### config.mk
export PLATFORM = ihp-sg13g2
export DESIGN_NAME = fx_ci_master
export DESIGN_NICKNAME = d
export VERILOG_FILES = /design/src/rtl/fx_ci_pkg.sv /design/src/rtl/fx_sync_fifo.sv /design/src/rtl/fx_ci_master.sv
export SDC_FILE = /design/constraint.sdc
export NUM_CORES = 1
export LEC_CHECK = 0
export BUFFER_PORTS_ARGS = -buffer_cell sg13g2_buf_1
export CELL_PAD_IN_SITES_DETAIL_PLACEMENT = 1
export CELL_PAD_IN_SITES_GLOBAL_PLACEMENT = 1
export CORE_MARGIN = 30
export CORE_UTILIZATION = 47
export CTS_BUF_LIST = sg13g2_buf_4
export CTS_CLUSTER_SIZE = 8
export DETAILED_ROUTE_END_ITERATION = 8
export PLACE_DENSITY_LB_ADDON = 0.3
export SYNTH_ARGS = -nofsm -noshare
export SYNTH_HDL_FRONTEND = slang
export SYNTH_SLANG_ARGS = --single-unit
### constraint.sdc
create_clock -name clk -period 1.15 [get_ports clk]
set_input_delay 0.115 -clock clk [delete_from_list [all_inputs] [get_ports clk]]
set_output_delay 0.115 -clock clk [all_outputs]
set_load 0.005 [all_outputs]
### src/rtl/fx_ci_pkg.sv
// Shared types and constants for the f(x) custom-instruction stream master.
// Build with CI_TIMEOUT_EN to add the WAIT watchdog and the sticky err flag.
package fx_ci_pkg;

    typedef enum logic [1:0] {
        IDLE  = 2'd0,
        ISSUE = 2'd1,
        WAIT  = 2'd2,
        HOLD  = 2'd3
    } ci_state_t;

    localparam logic [31:0] FP_QNAN = 32'h7FC0_0000;
    localparam logic [31:0] FP_ZERO = 32'h0000_0000;

endpackage

### src/rtl/fx_sync_fifo.sv
// Synchronous FIFO with extra-MSB pointers; full/empty are registered and
// computed from the next-state pointers so they are valid from reset onward.
module fx_sync_fifo #(
    parameter int DEPTH = 8,
    parameter int WIDTH = 32
) (
    input  logic             clk,
    input  logic             reset,
    input  logic             push,
    input  logic             pop,
    input  logic [WIDTH-1:0] din,
    output logic [WIDTH-1:0] head,
    output logic             full,
    output logic             empty
);

    localparam int AW = $clog2(DEPTH);
    localparam logic [AW:0] PTR_ONE = {{AW{1'b0}}, 1'b1};

    logic [AW:0]      wr_ptr_q, wr_ptr_d;
    logic [AW:0]      rd_ptr_q, rd_ptr_d;
    logic             full_q, full_d;
    logic             empty_q, empty_d;
    logic [WIDTH-1:0] mem_q [DEPTH];

    logic do_push;
    logic do_pop;

    assign do_push = push && !full_q;
    assign do_pop  = pop && !empty_q;

    always_comb begin
        wr_ptr_d = wr_ptr_q;
        rd_ptr_d = rd_ptr_q;
        if (do_push) begin
            wr_ptr_d = wr_ptr_q + PTR_ONE;
        end
        if (do_pop) begin
            rd_ptr_d = rd_ptr_q + PTR_ONE;
        end
        // Same index with differing wrap bits means the write side lapped the read side.
        full_d  = (wr_ptr_d[AW] != rd_ptr_d[AW]) &&
                  (wr_ptr_d[AW-1:0] == rd_ptr_d[AW-1:0]);
        empty_d = (wr_ptr_d == rd_ptr_d);
    end

    always_ff @(posedge clk) begin
        if (reset) begin
            wr_ptr_q <= '0;
            rd_ptr_q <= '0;
            full_q   <= 1'b0;
            empty_q  <= 1'b1;
        end else begin
            wr_ptr_q <= wr_ptr_d;
            rd_ptr_q <= rd_ptr_d;
            full_q   <= full_d;
            empty_q  <= empty_d;
        end
    end

    always_ff @(posedge clk) begin
        if (do_push) begin
            mem_q[wr_ptr_q[AW-1:0]] <= din;
        end
    end

    assign head  = mem_q[rd_ptr_q[AW-1:0]];
    assign full  = full_q;
    assign empty = empty_q;

endmodule

### src/rtl/fx_ci_master.sv
// Streams float32 samples through a multi-cycle Nios II custom-instruction slave,
// one transaction at a time. Define CI_TIMEOUT_EN to abort stalled WAITs with a qNaN.
module fx_ci_master
    import fx_ci_pkg::*;
#(
    parameter int DEPTH   = 8,
    parameter int TIMEOUT = 1023
) (
    input  logic        clk,
    input  logic        reset,
    input  logic        s_valid,
    output logic        s_ready,
    input  logic [31:0] s_data,
    output logic        m_valid,
    input  logic        m_ready,
    output logic [31:0] m_data,
    output logic        ci_clk_en,
    output logic        ci_start,
    output logic [31:0] ci_dataa,
    input  logic        ci_done,
    input  logic [31:0] ci_result,
    output logic        busy,
    output logic        err
);

    logic        fifo_push;
    logic        fifo_pop;
    logic        fifo_full;
    logic        fifo_empty;
    logic [31:0] fifo_head;

    ci_state_t   state_q, state_d;
    logic        m_valid_q, m_valid_d;
    logic [31:0] m_data_q, m_data_d;
    logic        ci_clk_en_q, ci_clk_en_d;
    logic        ci_start_q, ci_start_d;
    logic [31:0] ci_dataa_q, ci_dataa_d;

`ifdef CI_TIMEOUT_EN
    localparam int TW = $clog2(TIMEOUT + 1);
    localparam logic [TW-1:0] TMO_LAST = TW'(TIMEOUT - 1);
    localparam logic [TW-1:0] TMO_ONE  = TW'(1);

    logic [TW-1:0] tmo_cnt_q, tmo_cnt_d;
    logic          err_q, err_d;
`endif

    assign fifo_push = s_valid && !fifo_full;
    assign fifo_pop  = (state_q == ISSUE);

    fx_sync_fifo #(
        .DEPTH (DEPTH),
        .WIDTH (32)
    ) u_fifo (
        .clk   (clk),
        .reset (reset),
        .push  (fifo_push),
        .pop   (fifo_pop),
        .din   (s_data),
        .head  (fifo_head),
        .full  (fifo_full),
        .empty (fifo_empty)
    );

    always_comb begin
        state_d    = state_q;
        m_valid_d  = m_valid_q;
        m_data_d   = m_data_q;
        ci_dataa_d = ci_dataa_q;
`ifdef CI_TIMEOUT_EN
        tmo_cnt_d  = tmo_cnt_q;
        err_d      = err_q;
`endif
        case (state_q)
            IDLE: begin
                if (!fifo_empty && !m_valid_q) begin
                    state_d    = ISSUE;
                    ci_dataa_d = fifo_head;
                end
            end
            ISSUE: begin
                // A done seen while start is still high belongs to nobody; it is ignored.
                state_d = WAIT;
`ifdef CI_TIMEOUT_EN
                tmo_cnt_d = '0;
`endif
            end
            WAIT: begin
                if (ci_done) begin
                    m_data_d  = ci_result;
                    m_valid_d = 1'b1;
                    state_d   = HOLD;
                end
`ifdef CI_TIMEOUT_EN
                else if (tmo_cnt_q == TMO_LAST) begin
                    m_data_d  = FP_QNAN;
                    m_valid_d = 1'b1;
                    err_d     = 1'b1;
                    state_d   = HOLD;
                end else begin
                    tmo_cnt_d = tmo_cnt_q + TMO_ONE;
                end
`endif
            end
            HOLD: begin
                if (m_valid_q && m_ready) begin
                    m_valid_d = 1'b0;
                    state_d   = IDLE;
                end
            end
            default: begin
                state_d = IDLE;
            end
        endcase

        // Enable and start are decoded from the next state so they rise together.
        ci_start_d  = (state_d == ISSUE);
        ci_clk_en_d = (state_d == ISSUE) || (state_d == WAIT);
    end

    always_ff @(posedge clk) begin
        if (reset) begin
            state_q     <= IDLE;
            m_valid_q   <= 1'b0;
            m_data_q    <= FP_ZERO;
            ci_clk_en_q <= 1'b0;
            ci_start_q  <= 1'b0;
            ci_dataa_q  <= '0;
`ifdef CI_TIMEOUT_EN
            tmo_cnt_q   <= '0;
            err_q       <= 1'b0;
`endif
        end else begin
            state_q     <= state_d;
            m_valid_q   <= m_valid_d;
            m_data_q    <= m_data_d;
            ci_clk_en_q <= ci_clk_en_d;
            ci_start_q  <= ci_start_d;
            ci_dataa_q  <= ci_dataa_d;
`ifdef CI_TIMEOUT_EN
            tmo_cnt_q   <= tmo_cnt_d;
            err_q       <= err_d;
`endif
        end
    end

    assign s_ready   = !fifo_full;
    assign m_valid   = m_valid_q;
    assign m_data    = m_data_q;
    assign ci_clk_en = ci_clk_en_q;
    assign ci_start  = ci_start_q;
    assign ci_dataa  = ci_dataa_q;
    assign busy      = !fifo_empty || (state_q != IDLE);

`ifdef CI_TIMEOUT_EN
    assign err = err_q;
`else
    // Without the watchdog TIMEOUT has no effect; this folds to a constant 0.
    assign err = (TIMEOUT < 0);
`endif

endmodule
==> results_tabular.tex, run 1 <==
\begin{tabular}{lr}
\hline
Metric & Value \\
\hline
\multicolumn{2}{l}{\textbf{Run status}} \\
\quad Result of the run & finished with violations \\
\quad Failing checks & max-fanout violations, negative setup slack \\
\multicolumn{2}{l}{\textbf{Synth}} \\
\quad Sequential-to-total area share from yosys stat & 60.5\% \\
\quad Count of yosys warnings during synthesis & 1 \\
\quad Count of cell types in the netlist & 27 \\
\quad Syn Inst Count & 1064 \\
\quad Post-synthesis register bit count & 335 \\
\quad Post-Synthesis Cell Area & 0.0271 sq mm \\
\quad Avg Inst Size Synth & 25.5 sq um \\
\multicolumn{2}{l}{\textbf{Detailed routing}} \\
\quad Routed wl Metal4 & 485 um \\
\quad Metal3 Routed Length & 23300 um \\
\quad Highest signal layer in the routed design & Metal4 \\
\quad Avg Vias per Cell & 5.42 \\
\quad Via count of the routed design & 9625 \\
\quad Number of routed nets with antenna violations & 0 \\
\quad Total Wirelength & 53400 um \\
\quad DRT iter0 DRCs & 369 \\
\quad Number of iterations in the first detailed-routing pass & 6 \\
\quad Post-route DRC violation count & 0 \\
\quad Post-detailed-route wirelength per cell & 30.1 um \\
\quad Wire length on Metal2 & 29700 um \\
\multicolumn{2}{l}{\textbf{Floorplanning}} \\
\quad Rows & 63 \\
\quad CORE AREA & 0.0572 sq mm \\
\quad Starting density of the core & 47.5\% \\
\quad Total I/O pin count & 139 \\
\quad Die ar. & 0.0902 sq mm \\
\quad Chip width & 300 um \\
\quad Num tapcells & 0 \\
\quad Vertical die dimension & 300 um \\
\multicolumn{2}{l}{\textbf{Place}} \\
\quad Pre-CTS setup slack & -0.107 ns \\
\quad Gpl congestion & 0.513 \\
\quad Number of placed instances, taps included & 1571 \\
\quad Number of buffers inserted by port buffering & 137 \\
\quad Placed wire-length estimate after detailed placement & 39500 um \\
\multicolumn{2}{l}{\textbf{Timing}} \\
\quad RSZ-0062 raised after global routing & yes \\
\quad Worst slew slack as a fraction of its limit & 91.9\% \\
\quad Worst hold-check slack & 0.0177 ns \\
\quad Final count of hold timing violations & 0 \\
\quad Skew final & 0.0112 ns \\
\quad Max-fanout violation count & 1 \\
\quad Clock period minus final worst setup slack & 1.16 ns \\
\quad Max-slew violation count & 0 \\
\quad Final worst path period share & 101\% \\
\quad Setup WS post-layout & -0.00789 ns \\
\quad Transition time at the pin with the least slew margin & 0.203 ns \\
\quad Number of endpoints failing setup at the final stage & 1 \\
\quad Timing-limited maximum frequency & 864 MHz \\
\multicolumn{2}{l}{\textbf{Worst hold path}} \\
\quad Hold path cells & 2 \\
\quad Worst min-delay path category & in -> reg \\
\multicolumn{2}{l}{\textbf{Power and ir drop}} \\
\quad Worst IR Drop VDD & 0.0115 V \\
\quad Internal power & 24100 uW \\
\quad Leakage Power & 1.47 uW \\
\quad Switching power & 5200 uW \\
\quad Relative contribution of sequential cells to total power & 67.3\% \\
\quad Power density relative to cell area & 831 mW/mm\^{}2 \\
\quad Clock power frac & 18.8\% \\
\quad Proportion of total power due to net switching & 17.8\% \\
\quad Gate power share & 13.9\% \\
\multicolumn{2}{l}{\textbf{Clock network}} \\
\quad Buffers from clock root to sink, at most & 3 \\
\quad Number of H-tree levels & 4 \\
\quad Root Driver & buf\_4 \\
\quad Clk slew on worst S/H paths & 0.05 ns \\
\quad CTS buffer count & 77 \\
\quad Clock tree from TritonCTS & built \\
\quad Clock sink count & 335 \\
\quad Later-pin clock latency in the skew report & 0.42 ns \\
\multicolumn{2}{l}{\textbf{Global routing}} \\
\quad Global-route usage over all layers & 7.58\% \\
\quad Number of global-route vias before repair & 10.9k \\
\quad Antenna violations before repair & 0 \\
\quad Total grt overflow & 0 \\
\quad Largest net degree at the start of global routing & 17 \\
\quad First-pass GRT wire length & 80400 um \\
\multicolumn{2}{l}{\textbf{Critical path}} \\
\quad Internal reg-to-reg setup slack & -0.008 ns \\
\quad Largest fanout of any net on the critical path & 5 \\
\quad Worst path required time & 1.44 ns \\
\quad Sort of element at the start of the critical path & flip-flop \\
\quad Category of the critical setup timing path & reg -> reg \\
\quad Setup crit end kind & flip-flop \\
\quad Data arrival time of the worst path & 1.45 ns \\
\quad Path depth of the worst reg2reg path & 7 \\
\multicolumn{2}{l}{\textbf{Cells and area}} \\
\quad Count of nets after finishing & 1818 \\
\quad Post-synthesis to final-layout area growth & 29.9\% \\
\quad Ratio of cells with drive above 1 in the final layout & 12.4\% \\
\quad Non-Filler Instances & 1777 \\
\quad Number of antenna repair diodes & 0 \\
\multicolumn{2}{l}{\textbf{Flow run}} \\
\quad MaxCap Viol Count & 0 \\
\hline
\end{tabular}
[worst paths after layout]
| path | from | end |
|---|---|---|
| worst max-delay path | u_fifo.full | u_fifo.empty |
| worst min-delay path | s_data[19] | u_fifo.mem_q[6][19] |
| worst max register to register | u_fifo.full | u_fifo.empty |
| worst min register to register | m_data[6] | m_data[6] |
[cell usage after synthesis, drive strengths merged]
cell	instances	area, sq um
nor2b	3	30.8
nand4	1	10.9
and3	1	12.7
dfrbpq	335	16400
tiehi	1	7.26
xnor2	8	116
o21ai	67	608
mux4	64	2440
mux2	256	4640
or2	1	9.07
nand2b	35	318
buf	109	998
and2	2	18.1
nand3	4	36.3
xor2	5	72.6
nor2	18	145
inv	7	38.1
nand2	70	508
nor3	7	78.0
a21oi	69	626
tielo	1	7.26
[worst max-delay path, stage by stage (launching register included)]
cell and delay (ns):
dfrbpq_2 0.19, nor2b_2 0.10, buf_1 0.11, nand2_2 0.10, xnor2_1 0.15, xor2_1 0.13, nand3_1 0.14, o21ai_1 0.10
[power by group through the flow]
stage,Combinational [uW],Clock [uW],Sequential [uW]
global route,4420,6040,19900
finish,4060,5510,19700
global placement,3620,0,19900
CTS,3920,5570,19700
floorplan,2710,0,19600
detailed placement,3730,0,19900
[repair_timing]
item | CTS | global route
endpoints found under the hold margin | 198 | 37
hold buffers | 62 | 5
pin swaps | 3 | 16
gates resized for setup | 11 | 58
cloned | 0 | 0
setup buffers | 7 | 26
endpoints found under the setup margin | 121 | 248
[per-stage QoR]
stage / TNS [ns] / power [uW] / util [%] / cell area (sq um)
after global placement: -2.20 / 23500 / 55.7 / 31900
after floorplan: 0 / 22300 / - / 29600
after global routing: -5.66 / 30400 / 61.7 / 35300
after CTS: -0.000433 / 29200 / 60.0 / 34300
after detailed placement: -5.91 / 23700 / 55.7 / 31900
final: -0.00789 / 29300 / 61.7 / 35300
[logic make-up (layout without fill, tap and decap cells)]
group,Yosys count,in the layout,share of synthesized area [%]
AND/OR/NAND/NOR,142,142,4.30
buffers and inverters,116,495,3.82
AO/OA/AOI/OAI,136,136,4.55
other,2,336,0.0535
multiplexers,320,320,26.1
flip-flops,335,335,60.5
XOR/XNOR,13,13,0.695
[metal layers]
layer   vias to the layer above  GRT usage, %
Metal2                     4380          18.9
Metal4                        0        0.0284
Metal1                     5188             -
Metal3                       57          12.1
Metal5                        -             0
[cell type report]
cell class	count	area (sq um)
repair buffers	381	5320
inverters	7	38.1
clock buffers	81	1180
multi-input cells	611	9710
clock inverters	26	147
fillers	3240	21900
tie cells	336	2440
flip-flops and latches	335	16400
[registers in the layout (all words and copies together) (netlist names)]
| name | count |
|---|---|
| ci_clk_en | 1 |
| ci_dataa | 32 |
| ci_start | 1 |
| m_data | 32 |
| m_valid | 1 |
| state_q | 2 |
| u_fifo.empty | 1 |
| u_fifo.full | 1 |
| u_fifo.mem_q | 256 |
| u_fifo.rd_ptr_q | 4 |
| u_fifo.wr_ptr_q | 4 |
[cells in the final DEF (no fill, tap or decap), types with 30 or more instances in the layout]
master and count:
a21oi_1 67, buf_1 198, buf_2 30, buf_4 94, buf_8 45, dfrbpq_1 331
dlygate4sd3_1 67, inv_1 30, mux2_1 256, mux4_1 64, nand2_1 69, nand2b_1 35
o21ai_1 67, tiehi 335
Power figures use the tool's default switching activity.
==> run 2: changes to the inputs <==
--- a/config.mk
+++ b/config.mk
@@ -6,10 +6,8 @@
 export NUM_CORES = 1
 export LEC_CHECK = 0
 export BUFFER_PORTS_ARGS = -buffer_cell sg13g2_buf_1
-export CELL_PAD_IN_SITES_DETAIL_PLACEMENT = 1
-export CELL_PAD_IN_SITES_GLOBAL_PLACEMENT = 1
 export CORE_MARGIN = 30
-export CORE_UTILIZATION = 47
+export CORE_UTILIZATION = 54
 export CTS_BUF_LIST = sg13g2_buf_4
 export CTS_CLUSTER_SIZE = 8
 export DETAILED_ROUTE_END_ITERATION = 8
==> run 2 against run 1 <==
  * The flow still finishes with violations (max-fanout violations, negative setup slack)
  * Final cell count grew 0.84%
  * Clock skew grew 0.0099 ns
  * Sequential power is essentially flat
  * Critical path type unchanged
  * Cell area grew 0.93%
  * Sequential share of layout area shrank 0.43 points
  * Worst hold slack gained 0.11 ns
  * Largest cell class unchanged
==> results_tabular.tex, run 2 (synthesis gave the netlist of run 1 again) <==
\begin{tabular}{lr}
\hline
Metric & Value \\
\hline
\multicolumn{2}{l}{\textbf{Floorplanning}} \\
\quad Vertical die dimension & 284 um (-5.4\%) \\
\quad Total I/O pin count & 139 (unchanged) \\
\quad CORE AREA & 0.0499 sq mm (-13\%) \\
\quad Num tapcells & 0 (unchanged) \\
\quad Rows & 59 (-6.3\%) \\
\quad Die ar. & 0.0807 sq mm (-10\%) \\
\quad Chip width & 284 um (-5.4\%) \\
\quad Starting density of the core & 54.4\% (+6.9 points) \\
\multicolumn{2}{l}{\textbf{Power and ir drop}} \\
\quad Worst IR Drop VDD & 0.00882 V (-23\%) \\
\quad Power density relative to cell area & 822 mW/mm\^{}2 (-1.1\%) \\
\quad Leakage Power & 1.19 uW (-19\%) \\
\multicolumn{2}{l}{\textbf{Timing}} \\
\quad Max-fanout violation count & 1 (unchanged) \\
\quad RSZ-0062 raised after global routing & yes \\
\quad Setup WS post-layout & -0.0601 ns (-0.0522 ns) \\
\quad Number of endpoints failing setup at the final stage & 56 (+55) \\
\quad Transition time at the pin with the least slew margin & 0.219 ns (+0.0167 ns) \\
\quad Timing-limited maximum frequency & 826 MHz (-4.3\%) \\
\quad Worst slew slack as a fraction of its limit & 91.3\% (-0.67 points) \\
\quad Worst hold-check slack & 0.127 ns (+0.109 ns) \\
\quad Skew final & 0.0210 ns (+0.00988 ns) \\
\quad Final count of hold timing violations & 0 (unchanged) \\
\quad Max-slew violation count & 0 (unchanged) \\
\quad Clock period minus final worst setup slack & 1.21 ns (+0.0522 ns) \\
\quad Final worst path period share & 105\% (+4.5 points) \\
\multicolumn{2}{l}{\textbf{Place}} \\
\quad Placed wire-length estimate after detailed placement & 36300 um (-8.0\%) \\
\quad Gpl congestion & 0.546 (+6.4\%) \\
\quad Number of buffers inserted by port buffering & 137 (unchanged) \\
\quad Pre-CTS setup slack & -0.0748 ns (+0.0319 ns) \\
\multicolumn{2}{l}{\textbf{Critical path}} \\
\quad Category of the critical setup timing path & reg -> reg \\
\quad Crit Reg-Reg Startpoint & u\_fifo.full \\
\quad Maximum single-stage delay on the critical path & 0.19 ns (about the same) \\
\quad Path depth of the worst reg2reg path & 7 (unchanged) \\
\quad List of cells traversed by the critical path & nor2b\_2 -> nand3\_1 -> buf\_1 -> nor2\_2 -> xnor2\_1 -> xor2\_1 -> o21ai\_1 \\
\quad Sort of element at the start of the critical path & flip-flop \\
\quad Worst path required time & 1.45 ns (about the same) \\
\quad Launching instance or port of the critical path & u\_fifo.full \\
\quad Worst-path cell with the longest stage delay & dfrbpq\_1 \\
\quad Data arrival time of the worst path & 1.51 ns (+0.06 ns) \\
\quad Setup crit end kind & flip-flop \\
\quad Largest fanout of any net on the critical path & 5 (unchanged) \\
\multicolumn{2}{l}{\textbf{Cells and area}} \\
\quad Commonest non-fill, non-tap cell in the layout & tiehi \\
\quad Sequential Area & 0.0164 sq mm (unchanged) \\
\quad Multi-input combinational cell area & 0.00971 sq mm (unchanged) \\
\quad Number of flip-flops in the largest register & 256 (unchanged) \\
\quad Final standard cell utilization of the core & 71.3\% (+9.6 points) \\
\quad Fill count & 2027 (-37\%) \\
\quad Count of nets after finishing & 1829 (+0.61\%) \\
\quad Post-synthesis to final-layout area growth & 31.1\% \\
\quad Most used cells in the layout excluding fill and tap cells & tiehi, dfrbpq\_1, mux2\_1, buf\_1, buf\_4 \\
\quad Ratio of cells with drive above 1 in the final layout & 12.9\% (+0.51 points) \\
\quad Number of antenna repair diodes & 0 (unchanged) \\
\multicolumn{2}{l}{\textbf{Run status}} \\
\quad Result of the run & finished with violations \\
\quad Failing checks & max-fanout violations, negative setup slack \\
\multicolumn{2}{l}{\textbf{Detailed routing}} \\
\quad Avg Vias per Cell & 5.40 (-0.34\%) \\
\quad Post-detailed-route wirelength per cell & 27.9 um (-7.2\%) \\
\quad Post-route DRC violation count & 0 (unchanged) \\
\quad Number of routed nets with antenna violations & 0 (unchanged) \\
\quad Total Wirelength & 50000 um (-6.4\%) \\
\quad Via count of the routed design & 9673 (+0.50\%) \\
\quad DRT iter0 DRCs & 421 (+14\%) \\
\quad Number of iterations in the first detailed-routing pass & 4 (-2) \\
\multicolumn{2}{l}{\textbf{Clock network}} \\
\quad Root Driver & buf\_4 \\
\quad Number of H-tree levels & 4 (unchanged) \\
\quad Clock tree from TritonCTS & built \\
\quad Clock sink count & 335 (unchanged) \\
\quad CTS buffer count & 74 (-3.9\%) \\
\quad Later-pin clock latency in the skew report & 0.43 ns (about the same) \\
\quad Buffers from clock root to sink, at most & 3 (unchanged) \\
\quad Clk slew on worst S/H paths & 0.05 ns (about the same) \\
\multicolumn{2}{l}{\textbf{Flow run}} \\
\quad MaxCap Viol Count & 0 (unchanged) \\
\multicolumn{2}{l}{\textbf{Global routing}} \\
\quad First-pass GRT wire length & 75200 um (-6.4\%) \\
\quad Total grt overflow & 0 (unchanged) \\
\quad Number of global-route vias before repair & 10.5k (-3.1\%) \\
\quad Largest net degree at the start of global routing & 17 (unchanged) \\
\quad Global-route usage over all layers & 7.91\% (+0.33 points) \\
\quad Antenna violations before repair & 0 (unchanged) \\
\multicolumn{2}{l}{\textbf{Worst hold path}} \\
\quad Hold Crit Start & s\_valid \\
\quad Worst min-delay path category & in -> reg \\
\quad Hold path cells & 5 (+3) \\
\hline
\end{tabular}
run 2: cell types whose count changed in the layout (fill, tap and decap cells not counted), moves of 3 or more:
cell    delta
buf_1     +14
buf_16     +3
buf_2      -8
buf_4      -3
buf_8      +7
inv_1      -9
inv_2     +10
nor2_1     -4
nor2_2     +4
run 2: where the power goes:
group	switching [uW]	internal [uW]
sequential	830	18900
clock	2820	2670
combinational	1460	2590
total	5110	24100
run 2: worst paths after layout:
| check | to | slack (ns) |
|---|---|---|
| setup reg to reg | u_fifo.empty | -0.06 |
| hold reg to reg | m_data[25] | 0.30 |
| setup / recovery | u_fifo.empty | -0.06 |
| hold / removal | u_fifo.wr_ptr_q[0] | 0.13 |
run 2: area by class of cell:
type / count / share of cell area, %
Tie cell: 336 / 6.85
Sequential cell: 335 / 46.1
Timing Repair Buffer: 395 / 15.8
Clock buffer: 81 / 3.30
Clock inverter: 27 / 0.474
Inverter: 7 / 0.112
Multi-Input combinational cell: 611 / 27.3
run 2: timing repair:
item,in CTS,in global routing
hold buffers,64,4
endpoints found under the setup margin,17,205
hold endpoints to repair,215,26
setup buffers,3,41
gates resized for setup,9,67
pin swaps,4,13
run 2: stage by stage:
step	area (sq um)	power (uW)	std cells	TNS, ns
2_1_floorplan	29600	22300	1398	0
3_3_place_gp	31900	23500	1572	-2.41
3_5_place_dp	31900	23600	1572	-3.05
4_1_cts	34400	29100	1747	0
5_1_grt	35600	30300	1792	-16.20
6_report	35600	29300	1792	-0.756
run 2: worst max-delay path: cells and delay by family, from the launching register on:
family / cells / cell delay (ns)
XOR/XNOR: 2 / 0.34
AO/OA/AOI/OAI: 1 / 0.07
buffers and inverters: 1 / 0.12
flip-flops: 1 / 0.19
AND/OR/NAND/NOR: 3 / 0.38
run 2: metal layers:
layer / global-route usage, % / routed length (um)
Metal5: 0 / 0
Metal4: 0.0956 / 542
Metal3: 12.6 / 21700
Metal2: 19.6 / 27800
==> run 3: changes to the inputs <==
--- a/config.mk
+++ b/config.mk
@@ -5,6 +5,7 @@
 export SDC_FILE = /design/constraint.sdc
 export NUM_CORES = 1
 export LEC_CHECK = 0
+export ABC_AREA = 1
 export BUFFER_PORTS_ARGS = -buffer_cell sg13g2_buf_1
 export CORE_MARGIN = 30
 export CORE_UTILIZATION = 54
==> run 3 against run 2 <==
  * The run still ends with max-fanout violations, negative setup slack unresolved
  * Synthesized area is 1.3% higher
  * Sequential cell count stayed put
  * Critical path depth is 3 higher
  * First-iteration DRC count is 72% higher
  * Synthesized cell count is 55% higher
  * Global-route usage is 1.7 points higher
  * Utilization is 0.24 points lower
  * Sequential power is 4% lower
  * Wire length is 24% higher
  * Combinational power is 19% lower
  * Critical path type unchanged
==> results_tabular.tex, run 3 <==
\begin{tabular}{lr}
\hline
Metric & Value \\
\hline
\multicolumn{2}{l}{\textbf{Run status}} \\
\quad Result of the run & finished with violations \\
\quad Failing checks & max-fanout violations, negative setup slack \\
\multicolumn{2}{l}{\textbf{Synth}} \\
\quad Predominant post-synthesis flop cell & dfrbpq\_1 \\
\quad Most frequent cells after synthesis & nand2\_1, dfrbpq\_1, o21ai\_1 \\
\quad Post-Synthesis Cell Area & 0.0275 sq mm (+1.3\%) \\
\quad Most common cell in the synthesized netlist & nand2\_1 \\
\quad Compound-cell area share of the yosys netlist & 15.6\% (+11 points) \\
\quad Largest family of logic cells by synthesized area & simple AND/OR/NAND/NOR gates \\
\quad Top cells by area in the synthesized netlist & dfrbpq\_1, o21ai\_1, nand2\_1 \\
\quad Sequential-to-total area share from yosys stat & 59.7\% (-0.79 points) \\
\quad Post-synth top area cell & dfrbpq\_1 \\
\quad Post-synthesis register bit count & 335 (unchanged) \\
\quad Proportion of synthesized area in mux cells & 0\% (-26 points) \\
\quad Count of cell types in the netlist & 28 (+3.7\%) \\
\quad Syn Inst Count & 1644 (+55\%) \\
\quad Count of yosys warnings during synthesis & 1 (unchanged) \\
\quad Post-synth top area share & 59.7\% (-0.79 points) \\
\quad Avg Inst Size Synth & 16.7 sq um (-34\%) \\
\quad Simple-gate share of the synthesized area & 17.4\% (+13 points) \\
\quad Xor and xnor fraction of the mapped netlist area & 0.475\% (-0.22 points) \\
\multicolumn{2}{l}{\textbf{Critical path}} \\
\quad Crit Reg-Reg Startpoint & u\_fifo.full \\
\quad Critical path capture point & u\_fifo.mem\_q[3][1] \\
\quad Sort of element at the start of the critical path & flip-flop \\
\quad Launching instance or port of the critical path & u\_fifo.full \\
\quad Path depth of the worst reg2reg path & 10 (+3) \\
\quad Category of the critical setup timing path & reg -> reg \\
\quad Internal reg-to-reg setup slack & -0.04 ns (+0.02 ns) \\
\quad Worst path required time & 1.44 ns (about the same) \\
\quad Instance count on the critical path & 10 (+3) \\
\quad Largest fanout of any net on the critical path & 8 (+3) \\
\quad List of cells traversed by the critical path & inv\_2 -> nand3\_1 -> buf\_2 -> nor2\_2 -> buf\_1 -> nand2\_2 -> buf\_2 -> buf\_8 -> buf\_8 -> o21ai\_1 \\
\quad R2R Path End & u\_fifo.mem\_q[3][1] \\
\quad Maximum single-stage delay on the critical path & 0.21 ns (+0.02 ns) \\
\quad Family of cells with the greatest summed delay on the critical path & buffers and inverters \\
\quad Data arrival time of the worst path & 1.48 ns (-0.03 ns) \\
\quad Setup crit end kind & flip-flop \\
\quad Worst-path cell with the longest stage delay & dfrbpq\_2 \\
\quad Worst Path Buf+Inv & 6 (+5) \\
\multicolumn{2}{l}{\textbf{Timing}} \\
\quad Clock period minus final worst setup slack & 1.19 ns (-0.0151 ns) \\
\quad Setup WS post-layout & -0.0450 ns (+0.0151 ns) \\
\quad Max-fanout violation count & 1 (unchanged) \\
\quad RSZ-0062 raised after global routing & yes \\
\quad Final count of hold timing violations & 0 (unchanged) \\
\quad Max-slew violation count & 0 (unchanged) \\
\quad Number of endpoints failing setup at the final stage & 36 (-36\%) \\
\quad Skew final & 0.0233 ns (+0.00222 ns) \\
\quad Transition time at the pin with the least slew margin & 0.243 ns (+0.0232 ns) \\
\quad Timing-limited maximum frequency & 837 MHz (+1.3\%) \\
\quad Worst slew slack as a fraction of its limit & 90.3\% (-0.93 points) \\
\quad Final worst path period share & 104\% (-1.3 points) \\
\multicolumn{2}{l}{\textbf{Cells and area}} \\
\quad Commonest non-fill, non-tap cell in the layout & tiehi \\
\quad Count of nets after finishing & 2457 (+34\%) \\
\quad Fill count & 2224 (+9.7\%) \\
\quad Number of flip-flops in the largest register & 256 (unchanged) \\
\quad Layout Cell Area excl Fill & 0.0357 sq mm (+0.31\%) \\
\quad Ratio of cells with drive above 1 in the final layout & 11.8\% (-1.1 points) \\
\quad Non-Filler Instances & 2422 (+35\%) \\
\quad Number of antenna repair diodes & 0 (unchanged) \\
\quad Post-synthesis to final-layout area growth & 29.8\% \\
\quad Sequential Area & 0.0164 sq mm (about the same) \\
\quad Most used cells in the layout excluding fill and tap cells & tiehi, nand2\_1, dfrbpq\_1, o21ai\_1, buf\_1 \\
\quad Multi-input combinational cell area & 0.00932 sq mm (-4.0\%) \\
\quad Final standard cell utilization of the core & 71.1\% (-0.24 points) \\
\multicolumn{2}{l}{\textbf{Floorplanning}} \\
\quad Total I/O pin count & 139 (unchanged) \\
\quad Vertical die dimension & 286 um (+0.52\%) \\
\quad Die ar. & 0.0816 sq mm (+1.0\%) \\
\quad CORE AREA & 0.0502 sq mm (+0.64\%) \\
\quad Num tapcells & 0 (unchanged) \\
\quad Chip width & 286 um (+0.52\%) \\
\quad Rows & 59 (unchanged) \\
\quad Starting density of the core & 54.8\% (+0.37 points) \\
\multicolumn{2}{l}{\textbf{Detailed routing}} \\
\quad Routed wl Metal4 & 2450 um (+350\%) \\
\quad Number of routed nets with antenna violations & 0 (unchanged) \\
\quad DRT iter0 DRCs & 723 (+72\%) \\
\quad Avg Vias per Cell & 5.63 (+4.2\%) \\
\quad Post-route DRC violation count & 0 (unchanged) \\
\quad Metal3 Routed Length & 26800 um (+23\%) \\
\quad Via count of the routed design & 13.6k (+41\%) \\
\quad Number of iterations in the first detailed-routing pass & 4 (unchanged) \\
\quad Post-detailed-route wirelength per cell & 25.6 um (-8.4\%) \\
\quad Total Wirelength & 61900 um (+24\%) \\
\quad Wire length on Metal2 & 32700 um (+18\%) \\
\multicolumn{2}{l}{\textbf{Power and ir drop}} \\
\quad Clock power frac & 19.9\% (+1.1 points) \\
\quad Gate power share & 11.8\% (-2.1 points) \\
\quad Internal power & 22500 uW (-6.8\%) \\
\quad Overall Power & 27900 uW (-4.7\%) \\
\quad Relative contribution of sequential cells to total power & 68.3\% (+0.9 points) \\
\quad Proportion of total power due to net switching & 19.2\% (+1.8 points) \\
\quad Power density relative to cell area & 781 mW/mm\^{}2 (-5.0\%) \\
\quad Switching power & 5360 uW (+4.9\%) \\
\quad Leakage Power & 1.15 uW (-3.2\%) \\
\quad Worst IR Drop VDD & 0.0204 V (+130\%) \\
\multicolumn{2}{l}{\textbf{Place}} \\
\quad Pre-CTS setup slack & -0.137 ns (-0.0620 ns) \\
\quad Placed wire-length estimate after detailed placement & 44000 um (+21\%) \\
\quad Post-Place Cell Area & 0.0318 sq mm (-0.39\%) \\
\quad Number of placed instances, taps included & 2212 (+41\%) \\
\quad Gpl congestion & 0.555 (+1.8\%) \\
\quad Number of buffers inserted by port buffering & 137 (unchanged) \\
\multicolumn{2}{l}{\textbf{Global routing}} \\
\quad Antenna violations before repair & 0 (unchanged) \\
\quad Total grt overflow & 0 (unchanged) \\
\quad First-pass GRT wire length & 92700 um (+23\%) \\
\quad Global-route usage over all layers & 9.58\% (+1.7 points) \\
\quad Largest net degree at the start of global routing & 17 (unchanged) \\
\quad Number of global-route vias before repair & 13.5k (+29\%) \\
\multicolumn{2}{l}{\textbf{Worst hold path}} \\
\quad Worst min-delay path category & in -> reg \\
\multicolumn{2}{l}{\textbf{Clock network}} \\
\quad CTS buffer count & 74 (unchanged) \\
\quad Root Driver & buf\_4 \\
\quad Buffers from clock root to sink, at most & 3 (unchanged) \\
\quad Clk slew on worst S/H paths & 0.05 ns (about the same) \\
\quad Number of H-tree levels & 4 (unchanged) \\
\quad Later-pin clock latency in the skew report & 0.43 ns (about the same) \\
\quad Clock tree from TritonCTS & built \\
\quad Clock sink count & 335 (unchanged) \\
\multicolumn{2}{l}{\textbf{Flow run}} \\
\quad MaxCap Viol Count & 0 (unchanged) \\
\hline
\end{tabular}
==> run 3: cell count changes after synthesis, sizes merged, moves of 27 or more <==
| cell | previous run | this run |
|---|---|---|
| inv | 7 | 106 |
| nand2b | 35 | 75 |
| a21oi | 69 | 131 |
| o21ai | 67 | 309 |
| nand3 | 4 | 142 |
| mux2 | 256 | 0 |
| mux4 | 64 | 0 |
| nand2 | 70 | 352 |
| a22oi | 0 | 27 |
==> run 3: per-layer routing <==
metal	share of wire, %	vias up	track usage (%)
Metal1	-	6932	-
Metal2	53	6337	23.7
Metal3	43	358	15.2
Metal4	3.9	0	0.226
Metal5	0	-	0
==> run 3: through the flow <==
stage                     hold WS, ns  setup TNS [ns]
after floorplan                 0.214               0
after global placement          0.272           -3.11
after detailed placement        0.277           -3.26
after CTS                    0.000516         -0.0119
after global routing          0.00162           -7.01
final                          0.0135          -0.704
==> run 3: tightest hold or removal path: cells and delay by family <==
kind,cells,cell delay (ns)
buf+inv,2,0.17
compound gates,1,0.09
==> run 3: logic make-up after synthesis <==
logic type / after synthesis
flip-flops: 335
buffers and inverters: 231
other: 2
AO/OA/AOI/OAI: 468
AND/OR/NAND/NOR: 599
XOR/XNOR: 9
==> run 3: how the worst min path moves through the flow <==
stage | slack (ns) | end | depth (start not counted) | from
5_1_grt | 0.002 | u_fifo.mem_q[4][31] | 3 | s_data[31]
3_3_place_gp | 0.27 | m_data[14] | 2 | m_data[14]
4_1_cts | 0.0005 | m_data[14] | 4 | ci_done
2_1_floorplan | 0.21 | u_fifo.mem_q[5][0] | 2 | s_data[0]
6_report | 0.01 | u_fifo.mem_q[5][31] | 3 | s_data[31]
3_5_place_dp | 0.28 | m_data[25] | 2 | m_data[25]
==> run 3: power by group through the flow <==
stage	Combinational, uW	Sequential, uW	Clock [uW]
floorplan	2010	19000	0
global placement	2770	19200	0
detailed placement	2870	19200	0
CTS	3040	19000	5540
global route	3670	19200	6040
finish	3280	19000	5550
==> run 3: final cells by class <==
| class | instances | share of cell area, % |
|---|---|---|
| clock buffers | 81 | 3.29 |
| clock inverters | 29 | 0.483 |
| inverters | 106 | 1.67 |
| multi-input cells | 1076 | 26.1 |
| flip-flops and latches | 335 | 46.0 |
| tie cells | 336 | 6.83 |
| repair buffers | 459 | 15.6 |
==> run 3: what timing repair did <==
item / 4_1_cts / 5_1_grt
pin swaps: 10 / 22
setup buffers: 9 / 29
resized for setup: 9 / 165
hold buffers: 66 / 0
endpoints found under the setup margin: 62 / 188
hold endpoints to repair: 97 / 0
